## src/rtl/fetch_stage_pkg.sv

```systemverilog
// Shared fetch-stage definitions: NOP word, PC increment, fetch FSM encoding
// and the beq opcode that the hazard unit also decodes.
package fetch_stage_pkg;

  localparam logic [31:0] NOP_INSTR = 32'h0000_0000;
  localparam logic [31:0] PC_INC    = 32'd4;
  localparam logic [5:0]  OPC_BEQ   = 6'b000100;

  typedef enum logic [1:0] {
    BOOT  = 2'd0,
    FETCH = 2'd1,
    HELD  = 2'd2,
    DRAIN = 2'd3
  } fetch_state_e;

  function automatic logic is_beq(input logic [31:0] instr);
    return instr[31:26] == OPC_BEQ;
  endfunction

endpackage

```

## src/rtl/fetch_skid_buf.sv

```systemverilog
// One-entry skid buffer that parks an acked instruction while IF/ID is frozen.
module fetch_skid_buf (
  input  logic        clk,
  input  logic        reset,
  input  logic        load,
  input  logic        clear,
  input  logic [31:0] load_instr,
  input  logic [31:0] load_pc4,
  output logic [31:0] instr,
  output logic [31:0] pc4,
  output logic        valid
);

  // Clear wins over load so a redirect in the same cycle discards the word
  always_ff @(posedge clk or posedge reset) begin
    if (reset) begin
      instr <= '0;
      pc4   <= '0;
      valid <= 1'b0;
    end else if (clear) begin
      instr <= '0;
      pc4   <= '0;
      valid <= 1'b0;
    end else if (load) begin
      instr <= load_instr;
      pc4   <= load_pc4;
      valid <= 1'b1;
    end
  end

endmodule

```

## src/rtl/fetch_stage.sv

```systemverilog
// Instruction-fetch stage: PC, imem request handshake and the IF/ID register.
// Define FETCH_PERF_EN to add the saturating stall/flush performance counters.
module fetch_stage
  import fetch_stage_pkg::*;
#(
  parameter logic [31:0] RESET_PC = 32'h0000_0000
) (
  input  logic        clk,
  input  logic        reset,
  input  logic        holdPC,
  input  logic        holdIF_ID,
  input  logic        branch_taken,
  input  logic [31:0] branch_target,
  output logic        imem_req,
  output logic [31:0] imem_addr,
  input  logic        imem_ack,
  input  logic [31:0] imem_rdata,
  output logic [31:0] IF_ID_Instr,
  output logic [31:0] IF_ID_PC4,
  output logic        IF_ID_Valid,
`ifdef FETCH_PERF_EN
  output logic [31:0] perf_stall_cnt,
  output logic [31:0] perf_flush_cnt,
`endif
  output logic        fetch_stall
);

  fetch_state_e state;
  logic [31:0]  pc;
  logic [31:0]  saved_target;
  logic [31:0]  pc_next_seq;
  logic [31:0]  target_aligned;
  logic         fire;
  logic         redirect;
  logic         skid_load;
  logic         skid_clear;
  logic [31:0]  skid_instr;
  logic [31:0]  skid_pc4;
  logic         skid_valid;

  // DRAIN keeps the killed request up so the handshake completes cleanly
  assign imem_req       = (state == DRAIN) || ((state == FETCH) && !holdPC);
  assign imem_addr      = pc;
  assign fire           = imem_req && imem_ack;
  assign fetch_stall    = imem_req && !imem_ack;
  assign redirect       = branch_taken && (state != BOOT);
  assign pc_next_seq    = pc + PC_INC;
  assign target_aligned = branch_target & ~32'h3;

  assign skid_load  = (state == FETCH) && fire && holdIF_ID && !redirect;
  assign skid_clear = redirect || ((state == HELD) && !holdIF_ID);

  fetch_skid_buf u_skid (
    .clk        (clk),
    .reset      (reset),
    .load       (skid_load),
    .clear      (skid_clear),
    .load_instr (imem_rdata),
    .load_pc4   (pc_next_seq),
    .instr      (skid_instr),
    .pc4        (skid_pc4),
    .valid      (skid_valid)
  );

  always_ff @(posedge clk or posedge reset) begin
    if (reset) begin
      state        <= BOOT;
      pc           <= RESET_PC & ~32'h3;
      saved_target <= '0;
      IF_ID_Instr  <= NOP_INSTR;
      IF_ID_PC4    <= '0;
      IF_ID_Valid  <= 1'b0;
    end else if (redirect) begin
      IF_ID_Instr <= NOP_INSTR;
      IF_ID_PC4   <= '0;
      IF_ID_Valid <= 1'b0;
      if (fetch_stall) begin
        saved_target <= target_aligned;
        state        <= DRAIN;
      end else begin
        pc    <= target_aligned;
        state <= FETCH;
      end
    end else begin
      unique case (state)
        BOOT: state <= FETCH;
        FETCH: begin
          if (fire) begin
            pc <= pc_next_seq;
            if (holdIF_ID) begin
              state <= HELD;
            end else begin
              IF_ID_Instr <= imem_rdata;
              IF_ID_PC4   <= pc_next_seq;
              IF_ID_Valid <= 1'b1;
            end
          end else if (!holdIF_ID) begin
            IF_ID_Instr <= NOP_INSTR;
            IF_ID_PC4   <= '0;
            IF_ID_Valid <= 1'b0;
          end
        end
        HELD: begin
          if (!holdIF_ID) begin
            IF_ID_Instr <= skid_instr;
            IF_ID_PC4   <= skid_pc4;
            IF_ID_Valid <= skid_valid;
            state       <= FETCH;
          end
        end
        DRAIN: begin
          if (!holdIF_ID) begin
            IF_ID_Instr <= NOP_INSTR;
            IF_ID_PC4   <= '0;
            IF_ID_Valid <= 1'b0;
          end
          if (imem_ack) begin
            pc    <= saved_target;
            state <= FETCH;
          end
        end
        default: state <= BOOT;
      endcase
    end
  end

`ifdef FETCH_PERF_EN
  always_ff @(posedge clk or posedge reset) begin
    if (reset) begin
      perf_stall_cnt <= '0;
      perf_flush_cnt <= '0;
    end else begin
      if ((fetch_stall || holdPC || holdIF_ID) && (perf_stall_cnt != '1))
        perf_stall_cnt <= perf_stall_cnt + 32'd1;
      if (redirect && (perf_flush_cnt != '1))
        perf_flush_cnt <= perf_flush_cnt + 32'd1;
    end
  end
`endif

endmodule

```

## config.mk

```make
export PLATFORM = ihp-sg13g2
export DESIGN_NAME = fetch_stage
export DESIGN_NICKNAME = d
export VERILOG_FILES = /design/src/rtl/fetch_stage_pkg.sv /design/src/rtl/fetch_skid_buf.sv /design/src/rtl/fetch_stage.sv
export SDC_FILE = /design/constraint.sdc
export NUM_CORES = 1
export LEC_CHECK = 0
export BUFFER_PORTS_ARGS = -buffer_cell sg13g2_buf_2
export CORE_ASPECT_RATIO = 0.7
export CORE_MARGIN = 20
export CORE_UTILIZATION = 60
export CTS_CLUSTER_SIZE = 4
export DETAILED_ROUTE_END_ITERATION = 7
export GPL_ROUTABILITY_DRIVEN = 0
export PLACE_DENSITY_LB_ADDON = 0.3
export RECOVER_POWER = 25
export SYNTH_ARGS = -nofsm -noshare
export SYNTH_HDL_FRONTEND = slang
export SYNTH_HIERARCHICAL = 1
export SYNTH_SLANG_ARGS = --single-unit
```

## constraint.sdc

```tcl
create_clock -name clk -period 7.1 [get_ports clk]
set_clock_uncertainty 0.2 [all_clocks]
set_input_delay 2.13 -clock clk [delete_from_list [all_inputs] [get_ports clk]]
set_output_delay 2.13 -clock clk [all_outputs]
set_load 0.01 [all_outputs]
```

## Word level (Yosys, flattened, before mapping)

Cells that the tools add are included.

- $lt $le $gt $ge: 0
- Add/sub/neg operators: 1
- Multiply operators: 0
- Muxes and demuxes: 36
- Shifts and indexed selects: 0
- Equality and inequality tests: 9
- Reduce and logical (&&, ||, !) cells: 23
- Bitwise operators: 0
- Div/mod/pow operators: 0

Operators with widths:

| cell | count |
|---|---|
| $mux 32 | 18 |
| $pmux 32 s3 | 2 |
| $pmux 32 s2 | 1 |
| $add 32x3->32 const B | 1 |
| $mux 2 | 6 |
| $ne 3x3->1 const B | 4 |
| $logic_and 1x1->1 | 8 |
| $pmux 2 s4 | 1 |
| $reduce_and 4->1 | 2 |
| $mux 1 | 7 |
| $eq 2x2->1 const B | 2 |
| $logic_not 1->1 | 4 |
| $ne 4x4->1 const B | 1 |
| $reduce_bool 2->1 | 2 |
| $reduce_bool 4->1 | 1 |
| $pmux 1 s3 | 1 |
| $reduce_and 3->1 | 1 |
| $reduce_bool 3->1 | 1 |
| $eq 2x1->1 const B | 1 |
| $logic_not 2->1 | 1 |
| $logic_or 1x1->1 | 2 |
| $ne 2x2->1 const B | 1 |
| $reduce_and 2->1 | 1 |

- Latch bits: 0
- Bits of input ports: 70
- Memory bits (read-only): 0
- Register bits after elaboration: 194
- Logic and storage cells: 78
- Bits in writable memories: 0
- Output and inout port bits: 99
- Memories: 0

## Logic depth before layout (Yosys ltp)

Gate-level depths: netlist of the first run.

- Depth in word-level cells: 9
- Depth in mapped cells: 10
- Mapped depth without buffers: 7

## By module

The synthesis of the first run kept the hierarchy.

Modules (own cells, without submodules):

| module | sequential area each (µm²) | area each (µm²) | cells an instance | instances |
|---|---|---|---|---|
| fetch_stage | 6221.6 | 12540.5 | 760 | 1 |
| fetch_skid_buf | 3184.3 | 5590.2 | 281 | 1 |

## Least setup slack after synthesis of the first run

OpenSTA, ideal clock, no wires.

- Kind: input to output
- Start: in imem_ack
- End: out fetch_stall
- Path buffers: 1
- Data required time: 4770 ps
- Stages: 2
- Path slack: 2367 ps
- Arrival: 2403 ps
- Cells stage by stage: buf_2 > nor3_1

- Longest elaborated chain between the ends: 2

RTL lines:

| item | line | text |
|---|---|---|
| from (decl) | fetch_stage.sv:16 | `input logic imem_ack,` |
| $logic_not 1->1 | fetch_stage.sv:45 | `assign fetch_stall = imem_req && !imem_ack;` |
| $logic_and 1x1->1 | fetch_stage.sv:45 |  |
| to (decl) | fetch_stage.sv:25 | `output logic fetch_stall` |

No other way between the ends.

## Final worst setup path of the first run

- Start: in holdPC
- End: out fetch_stall

- Longest elaborated chain between the ends: 4

RTL lines:

| item | line | text |
|---|---|---|
| from (decl) | fetch_stage.sv:10 | `input logic holdPC,` |
| $logic_not 1->1 | fetch_stage.sv:42 | `assign imem_req = (state == DRAIN) \|\| ((state == FETCH) && !holdPC);` |
| $logic_and 1x1->1 | fetch_stage.sv:42 |  |
| $logic_or 1x1->1 | fetch_stage.sv:42 |  |
| $logic_and 1x1->1 | fetch_stage.sv:45 |  |

No other way between the ends.

==> flow_metrics.py, run 1 <==
metrics = {
    "timing": {
        "hold_violations": 0,
        "max_freq_mhz": 200.7,
        "max_slew_margin_pct": 81.48,
        "period_minus_slack_ns": 4.984,
        "grt_setup_unrepaired": "false",
        "setup_viol": 0,
        "tightest_slew_ns": 0.4643,
        "tns_ns": 0,
        "finalMaxSlewViolations": 0,
        "drv_fanout": 1,
        "fin_crit_sh_pct": 70.19,
    },
    "detailed_routing": {
        "drt-vias-per-instance": 6.407,
        "dr_total_vias": 8227,
        "metal2_length_mm": 20.01,
        "detail_route.wl_per_cell_um": 29.31,
        "dr.pass1.iters": 4,
        "ant_nets": 0,
        "dr_wl_metal3_mm": 16.43,
        "drt_iter0_markers": 528,
        "drt_wl_total_mm": 37.63,
        "drc": 0,
        "wl_metal4_mm": 1.162,
    },
    "place": {
        "port-buffer-count": 164,
        "dp_cells": 1235,
        "dp_hpwl_mm": 29.36,
    },
    "power": {
        "ir_drop_mv": 1.767,
        "p_leak_uw": 0.6509,
        "p_per_area_mw_per_mm2": 145.0,
    },
    "yosys": {
        "ys_warn_count": 4,
        "synth_seq_cells": 192,
        "avgSynthCellArea_um2": 17.42,
        "synthFlopType": "dfrbpq_1",
        "synth_area_mm2": 0.01813,
        "ys_seq_area_share_pct": 51.88,
        "synthCells": 1041,
        "ys_types": 34,
    },
    "global_route": {
        "grt_pass1_wl_mm": 58.08,
        "grt-ovfl-total": 0,
        "grt_usage_pct": 10.73,
        "grt_antenna_before_repair": 0,
        "grt_max_degree": 17,
        "grt_pass1_vias": 8383,
    },
    "layout": {
        "diodes": 0,
        "stdcell_count": 1284,
        "final_nets": 1356,
        "fill_cells": 1330,
        "layout-drive-gt1-share_pct": 18.69,
        "finish.utilization_pct": 71.45,
        "areaGrowthSynthToFinish_pct": 14.28,
    },
    "clock_tree": {
        "clkTransAtPathRegs_ns": 0.03,
        "cts-root-buf": "buf_8",
        "numCtsBuffers": 49,
        "cts.hold.buffers_added": 0,
        "post-cts-setup-buffers": 0,
        "tritoncts": "done",
        "clock_path_buffers": 3,
        "clock_sinks": 192,
        "htreeDepth": 5,
        "cts_resized": 0,
        "clock_latency_ns": 0.37,
    },
    "floorplan": {
        "die_y_um": 185.5,
        "die_area_mm2": 0.04595,
        "die_w_um": 247.8,
        "taps": 0,
        "rows": 37,
        "core_mm2": 0.02900,
        "ioPinCount": 169,
        "initial_core_util_pct": 62.53,
    },
    "setup_path": {
        "r2r.worst_path.cells": 11,
        "criticalPathCategory": "primary input to output port",
        "worstPathArrival_ns": 2.65,
        "required_ns": 4.77,
        "startpoint_type": "primary input",
        "cp-end-kind": "output port",
        "cp_max_fo": 4,
    },
    "status": {
        "violations": "fanout limit",
        "status": "complete, but fails checks",
    },
    "worst_hold_path": {
        "hold-path-cell-count": 2,
        "hold_class": "flop to flop",
    },
    "run": {
        "cap_violations": 0,
    },
}
-- report_power, final --
| group | internal (uW) | switching, uW | total, uW |
|---|---|---|---|
| sequential | 1600 | 64.1 | 1660 |
| combinational | 141 | 201 | 343 |
| clock | 668 | 330 | 999 |
| total | 2410 | 595 | 3000 |
-- final timing paths --
kind / from / to / slack [ns]
setup reg to reg: state[0] / u_skid/instr[24] / 4.57
setup / recovery: holdPC / fetch_stall / 2.12
min in group asynchronous: reset / IF_ID_Instr[17] / 1.88
hold / removal: IF_ID_Instr[3] / IF_ID_Instr[3] / 0.08
hold reg to reg: IF_ID_Instr[3] / IF_ID_Instr[3] / 0.08
max in group asynchronous: reset / IF_ID_PC4[6] / 3.80
-- cells in the final DEF, fill, tap and decap left out, types with 44 or more instances in the layout --
master	instances
buf_1	143
mux2_1	44
inv_1	54
a22oi_1	65
nand2_1	160
a21oi_2	45
dfrbpq_1	192
nand2b_1	75
buf_2	142
o21ai_1	80
-- layout make-up --
| cell class | instances | area [um^2] | share of cell area (%) |
|---|---|---|---|
| Sequential cell | 192 | 9406 | 45.39 |
| Timing Repair Buffer | 285 | 2326 | 11.22 |
| Clock buffer | 49 | 1504 | 7.259 |
| Multi-Input combinational cell | 700 | 7163 | 34.57 |
| Tie cell | 4 | 29.03 | 0.1401 |
| Inverter | 54 | 293.9 | 1.418 |
-- worst max-delay path: stages --
cell and delay [ns]:
buf_2 0.07, nor2b_1 0.10, nor3_1 0.20, buf_2 0.15
-- synthesized netlist by cell type, drive strengths merged (6+ instances only) --
library cell / n / area (um^2)
a21oi: 87 / 1034
xnor2: 18 / 261.3
nand4: 34 / 370.1
and4: 8 / 117.9
o21ai: 80 / 725.8
mux2: 44 / 798.3
inv: 54 / 293.9
nand3: 42 / 381.0
dfrbpq: 192 / 9406
nor3: 8 / 79.83
a22oi: 65 / 705.2
nand3b: 6 / 76.20
a21o: 8 / 101.6
xor2: 10 / 145.2
nor2: 29 / 210.5
nand2: 160 / 1161
nand2b: 75 / 680.4
buf: 94 / 1263
-- logic make-up (layout without fill, tap and decap cells) --
kind of cell | count (synthesis) | in the layout | synth area share, %
simple gates | 385 | 385 | 18.45
compound gates | 243 | 243 | 14.40
flops | 192 | 192 | 51.88
buf+inv | 148 | 388 | 8.586
mux | 44 | 44 | 4.403
xor+xnor | 28 | 28 | 2.242
other cells | 1 | 4 | 0.04003
-- per-stage QoR --
step	power (uW)	instance area (um^2)	setup slack (ns)	hold WS [ns]
2_1_floorplan	1912	18150	2.367	0.07507
3_3_place_gp	2003	19260	2.164	0.07194
3_5_place_dp	2017	19260	2.133	0.07525
4_1_cts	3013	20760	2.126	0.08269
5_1_grt	3105	20720	2.085	0.09198
6_report	3004	20720	2.116	0.08032
-- state kept, by name, summed over array words and instances, names as in the netlist --
name	cells
state	2
IF_ID_Valid	1
u_skid/instr	32
IF_ID_Instr	32
u_skid/pc4	32
imem_addr	30
IF_ID_PC4	32
u_skid/valid	1
saved_target	30
-- per-layer routing --
layer   GRT usage (%)  share of wire, %
Metal5              0             0.064
Metal4         0.1649               3.1
Metal3          16.85                44
Metal2          27.18                53
(Power assumes the default switching activity.)
==> inputs of run 2 (changes only) <==
Settings changed: CORE_UTILIZATION 60 to 52.
Clock period 7.1 ns to 4.5 ns, I/O delays scaled along.
==> run 2 against run 1 <==
The run still ends with fanout limit unresolved; die area increased by 12%; hold slack better by 0.0012 ns; combinational power is 58% higher; via count shrank 0.64%; critical path depth did not move; non-clock buffer count grew 4; design area up 0.31%; final cell count grew 0.31%; worst setup slack got worse by 1.0 ns; clock power rose by 58%; critical path type unchanged; largest cell class unchanged; highest routed layer unchanged.
==> flow_metrics.py, run 2 (synthesized netlist as in run 1, its figures left out) <==
metrics = {
    "clock_tree": {
        "clock_latency_ns": 0.37,
        "clock_path_buffers": 3,
        "numCtsBuffers": 49,
        "clock_sinks": 192,
        "cts.hold.buffers_added": 0,
        "htreeDepth": 5,
        "tritoncts": "done",
        "post-cts-setup-buffers": 0,
        "clkTransAtPathRegs_ns": 0.03,
        "cts-root-buf": "buf_8",
        "cts_resized": 0,
    },
    "worst_hold_path": {
        "hold_class": "flop to flop",
    },
    "floorplan": {
        "core_mm2": 0.03368,
        "die_y_um": 196.2,
        "die_area_mm2": 0.05165,
        "initial_core_util_pct": 53.85,
        "die_w_um": 263.2,
        "taps": 0,
        "rows": 40,
        "ioPinCount": 169,
    },
    "layout": {
        "areaGrowthSynthToFinish_pct": 14.63,
        "layout_commonest_cell": "dfrbpq_1",
        "layout-drive-gt1-share_pct": 19.64,
        "final_nets": 1360,
        "diodes": 0,
        "layout_common_cells": "192 x dfrbpq_1, 160 x nand2_1, 153 x buf_2",
    },
    "global_route": {
        "grt-ovfl-total": 0,
        "grt_usage_pct": 9.620,
        "grt_max_degree": 17,
        "grt_antenna_before_repair": 0,
        "grt_pass1_vias": 8543,
        "grt_pass1_wl_mm": 58.80,
    },
    "detailed_routing": {
        "drt_iter0_markers": 384,
        "drt_wl_total_mm": 38.00,
        "detail_route.wl_per_cell_um": 29.51,
        "dr_total_vias": 8174,
        "drc": 0,
        "drt-vias-per-instance": 6.346,
        "ant_nets": 0,
        "dr.pass1.iters": 5,
    },
    "status": {
        "status": "complete, but fails checks",
        "violations": "fanout limit",
    },
    "timing": {
        "period_minus_slack_ns": 3.388,
        "holdWs_ns": 0.08154,
        "tightest_slew_ns": 0.7371,
        "layout_setup_ws_ns": 1.112,
        "hold_violations": 0,
        "max_freq_mhz": 295.2,
        "max_slew_margin_pct": 70.60,
        "tns_ns": 0,
        "finalMaxSlewViolations": 0,
        "fin_crit_sh_pct": 75.28,
        "grt_setup_unrepaired": "false",
        "drv_fanout": 1,
        "setup_viol": 0,
    },
    "run": {
        "cap_violations": 0,
    },
    "place": {
        "dp_hpwl_mm": 29.42,
        "preCtsSetupSlack_ns": 1.125,
        "port-buffer-count": 164,
    },
    "setup_path": {
        "required_ns": 2.95,
        "worstPathArrival_ns": 1.84,
        "cp_max_fo": 4,
        "crit_chain": "buf_2 -> nor2b_1 -> nor3_1 -> buf_2",
        "crit_slowest_cell": "nor3_1",
        "cpMostUsedCell": "buf_2",
        "slowest_delay_ns": 0.17,
        "criticalPathCategory": "primary input to output port",
        "startpoint_type": "primary input",
        "cp-end-kind": "output port",
    },
    "power": {
        "p_per_area_mw_per_mm2": 228.4,
        "p_leak_uw": 0.9364,
        "ir_drop_mv": 4.548,
    },
}
[run 2: cell count changes in the layout (fill, tap and decap cells not counted)]
cell / delta
buf_4: +2
buf_1: -9
buf_2: +11
[run 2: layer usage]
layer | GRT usage [%] | up-vias | part of all wire (%) | wire, um
Metal5 | 0 | - | 0.0053 | 2
Metal3 | 16.47 | 151 | 47 | 17730
Metal2 | 22.44 | 3811 | 51 | 19450
Metal1 | - | 4210 | - | -
Metal4 | 0.1676 | 2 | 2.1 | 817
[run 2: path summary, 6_finish.rpt]
kind,startpoint,to,slack (ns),depth (start not counted)
worst max-delay path,holdPC,fetch_stall,1.11,4
worst min-delay path,IF_ID_Instr[29],IF_ID_Instr[29],0.08,2
worst max register to register,state[0],imem_addr[27],2.45,9
worst min register to register,IF_ID_Instr[29],IF_ID_Instr[29],0.08,2
max in group asynchronous,reset,IF_ID_PC4[6],2.12,5
min in group asynchronous,reset,u_skid/instr[30],1.11,2
[run 2: final cells by class]
class	instances	area, um^2
Fill cell	1722	12890
Sequential cell	192	9406
Tie cell	4	29.03
Timing Repair Buffer	289	2390
Inverter	54	293.9
Clock buffer	49	1504
Multi-Input combinational cell	700	7163
[run 2: power by group]
part	internal, uW	switching, uW
logic	225	317
registers	2520	103
clock network	1050	523
total	3800	943
[run 2: critical path, delay by kind of cell]
family | cells | cell delay, ns
buffers and inverters | 2 | 0.21
and+or+nand+nor | 2 | 0.27
[run 2: stage by stage]
stage	instances	area [um^2]	utilization (%)	power, uW
2_1_floorplan	1044	18150	-	3016
3_3_place_gp	1239	19300	57.32	3168
3_5_place_dp	1239	19300	57.32	3185
4_1_cts	1288	20810	61.79	4762
5_1_grt	1288	20790	61.72	4901
6_report	1288	20790	61.72	4746
==> inputs of run 3 (changes only) <==
Settings changed: ABC_AREA set to 1, CORE_UTILIZATION 52 to 51.
Clock period 4.5 ns to 2.9 ns, I/O delays scaled along.
==> run 3 against run 2 <==
Global-route usage grew 0.27 points; non-clock buffer count up 24; worst setup slack got worse by 0.86 ns; the flow still finishes with violations (fanout limit); clock power rose by 54%; via count decreased by 0.82%; die area fell by 3.6%; utilization grew 1.6 points; count of clock-buffer cells in the layout unchanged; sequential share of layout area rose by 0.97 points; highest routed layer is now Metal4; critical path type is now flop to flop; power increased by 99%; largest cell class unchanged; first-iteration DRC count increased by 7.8%.
==> flow_metrics.py, run 3 <==
metrics = {
    "status": {
        "status": "complete, but fails checks",
        "violations": "fanout limit",
    },
    "layout": {
        "diodes": 0,
        "layout_commonest_cell": "nand2_1",
        "fin_area_mm2": 0.02035,
        "layout_common_cells": "196 x nand2_1, 192 x dfrbpq_1, 165 x buf_2",
        "layout-drive-gt1-share_pct": 17.89,
        "areaGrowthSynthToFinish_pct": 19.64,
        "final_nets": 1397,
        "fill_cells": 1651,
    },
    "global_route": {
        "grt_antenna_before_repair": 0,
        "grt-ovfl-total": 0,
        "grt_usage_pct": 9.890,
        "grt_pass1_wl_mm": 57.53,
        "grt_max_degree": 17,
        "grt_pass1_vias": 8381,
    },
    "timing": {
        "setup_viol": 0,
        "tightest_slew_ns": 0.3365,
        "grt_setup_unrepaired": "false",
        "max_freq_mhz": 377.2,
        "tns_ns": 0,
        "finalMaxSlewViolations": 0,
        "layout_setup_ws_ns": 0.2487,
        "hold_violations": 0,
        "period_minus_slack_ns": 2.651,
        "max_slew_margin_pct": 86.58,
        "fin_crit_sh_pct": 91.43,
        "drv_fanout": 1,
    },
    "clock_tree": {
        "tritoncts": "done",
        "clock_path_buffers": 3,
        "htreeDepth": 5,
        "clkTransAtPathRegs_ns": 0.03,
        "cts-root-buf": "buf_8",
        "clock_latency_ns": 0.37,
        "clock_sinks": 192,
        "cts.hold.buffers_added": 0,
        "numCtsBuffers": 49,
    },
    "yosys": {
        "synth_area_leader_cell": "dfrbpq_1",
        "yosysMostFrequentCell": "nand2_1",
        "synth_area_leaders": "dfrbpq_1 55%, nand2_1 8.4%, o21ai_1 6.1%",
        "synth_top_area_share_pct": 55.31,
        "synthTopCellsByCount": "196 x nand2_1, 192 x dfrbpq_1, 114 x o21ai_1",
        "avgSynthCellArea_um2": 16.50,
        "ys_warn_count": 4,
        "synthFlopType": "dfrbpq_1",
        "ys_types": 29,
        "synth_area_mm2": 0.01701,
        "synthCells": 1031,
        "synth_seq_cells": 192,
        "ys_seq_area_share_pct": 55.31,
    },
    "setup_path": {
        "required_ns": 2.95,
        "startpoint_type": "flop",
        "cp-end-kind": "flop",
        "slowest_delay_ns": 0.24,
        "crit_chain": "nand2_2 -> nor3_2 -> nand4_1 -> nor3_2 -> nand4_1 -> nor3_2 -> nand4_1 -> buf_2 -> nor3_2 -> nand4_1 -> nor2_2 -> nand2_1 -> nand2_1 -> and2_1 -> inv_1 -> nand3_1 -> nand2_1",
        "criticalPathCategory": "flop to flop",
        "cp_max_fo": 4,
        "crit_slowest_cell": "nand4_1",
        "worstPathArrival_ns": 2.70,
    },
    "detailed_routing": {
        "drt-vias-per-instance": 6.118,
        "dr.pass1.iters": 4,
        "drt_iter0_markers": 414,
        "detail_route.wl_per_cell_um": 28.23,
        "ant_nets": 0,
        "drt_wl_total_mm": 37.41,
        "dr_total_vias": 8107,
        "drc": 0,
    },
    "power": {
        "ir_drop_mv": 12.02,
        "p_leak_uw": 0.8618,
        "p_per_area_mw_per_mm2": 463.4,
    },
    "floorplan": {
        "ioPinCount": 169,
        "core_mm2": 0.03213,
        "die_y_um": 192.8,
        "initial_core_util_pct": 52.95,
        "rows": 39,
        "taps": 0,
        "die_w_um": 258.3,
        "die_area_mm2": 0.04980,
    },
    "place": {
        "port-buffer-count": 164,
        "dp_hpwl_mm": 29.41,
        "placed_cell_area_mm2": 0.01884,
        "preCtsSetupSlack_ns": 0.09305,
    },
    "run": {
        "cap_violations": 0,
    },
    "worst_hold_path": {
        "hold_class": "flop to flop",
    },
}
run 3: cell count changes after synthesis, moves of 8 or more:
cell      delta
nand3_1     +32
inv_1       +50
nand4_1     -30
mux2_1      -15
xor2_1       -8
a21oi_1     +17
a22oi_1     +13
nand2b_1    -73
nand2_2     +14
o21ai_1     +34
nand2_1     +36
a21oi_2     -45
nor2b_1      +8
buf_2        -8
run 3: final cells by class:
type	count	area, um^2	share of cell area (%)
timing repair buffer	313	2587	12.71
multi-input combinational	661	6236	30.64
sequential	192	9406	46.22
inverter	106	587.9	2.889
tie	4	29.03	0.1427
clock buffer	49	1504	7.391
run 3: power by group:
group          switching [uW]  internal (uW)  total (uW)
registers                 300           4490        4790
logic                    1360            833        2200
clock network             808           1640        2440
total                    2470           6960        9430
run 3: routing by layer:
metal   wire length (um)  part of all wire [%]  track usage [%]
Metal2             19660                    53            23.77
Metal3             17110                    46            16.52
Metal4               637                   1.7          0.01769
Metal5                 0                     0                0
run 3: logic make-up (layout without fill, tap and decap cells):
logic type      count (synthesis)  after routing  share of synthesized area [%]
flops                         192            192                          55.31
simple gates                  347            347                          16.57
xor+xnor                       16             16                          1.366
buf+inv                       177            468                          8.001
other cells                     1              4                        0.04267
compound gates                269            269                          15.62
mux                            29             29                          3.094
run 3: stage by stage:
stage | total power [uW] | cells | hold slack [ns] | utilization [%]
floorplan | 6163 | 1034 | 0.06261 | -
global placement | 6955 | 1273 | 0.07314 | 58.64
finish | 9431 | 1325 | 0.08366 | 63.35
detailed placement | 7009 | 1273 | 0.07851 | 58.64
global route | 9862 | 1325 | 0.09777 | 63.35
CTS | 9462 | 1322 | 0.08720 | 63.32
run 3: final timing paths:
check,slack (ns),depth (start not counted),endpoint,startpoint
setup / recovery,0.25,17,u_skid/pc4[31],imem_addr[3]
hold / removal,0.08,2,IF_ID_Instr[0],IF_ID_Instr[0]
setup reg to reg,0.25,17,u_skid/pc4[31],imem_addr[3]
hold reg to reg,0.08,2,IF_ID_Instr[0],IF_ID_Instr[0]
max in group asynchronous,1.04,5,saved_target[29],reset
min in group asynchronous,0.67,2,u_skid/instr[19],reset
run 3: what timing repair did:
item | CTS | global route
setup endpoints to repair | 0 | 5
setup buffers | 0 | 3
gates resized for setup | 0 | 0
run 3: worst max-delay path: cells and delay by family, from the launching register on:
family	cells	cell delay, ns
flip-flops	1	0.23
buffers and inverters	2	0.17
AND/OR/NAND/NOR	15	1.93
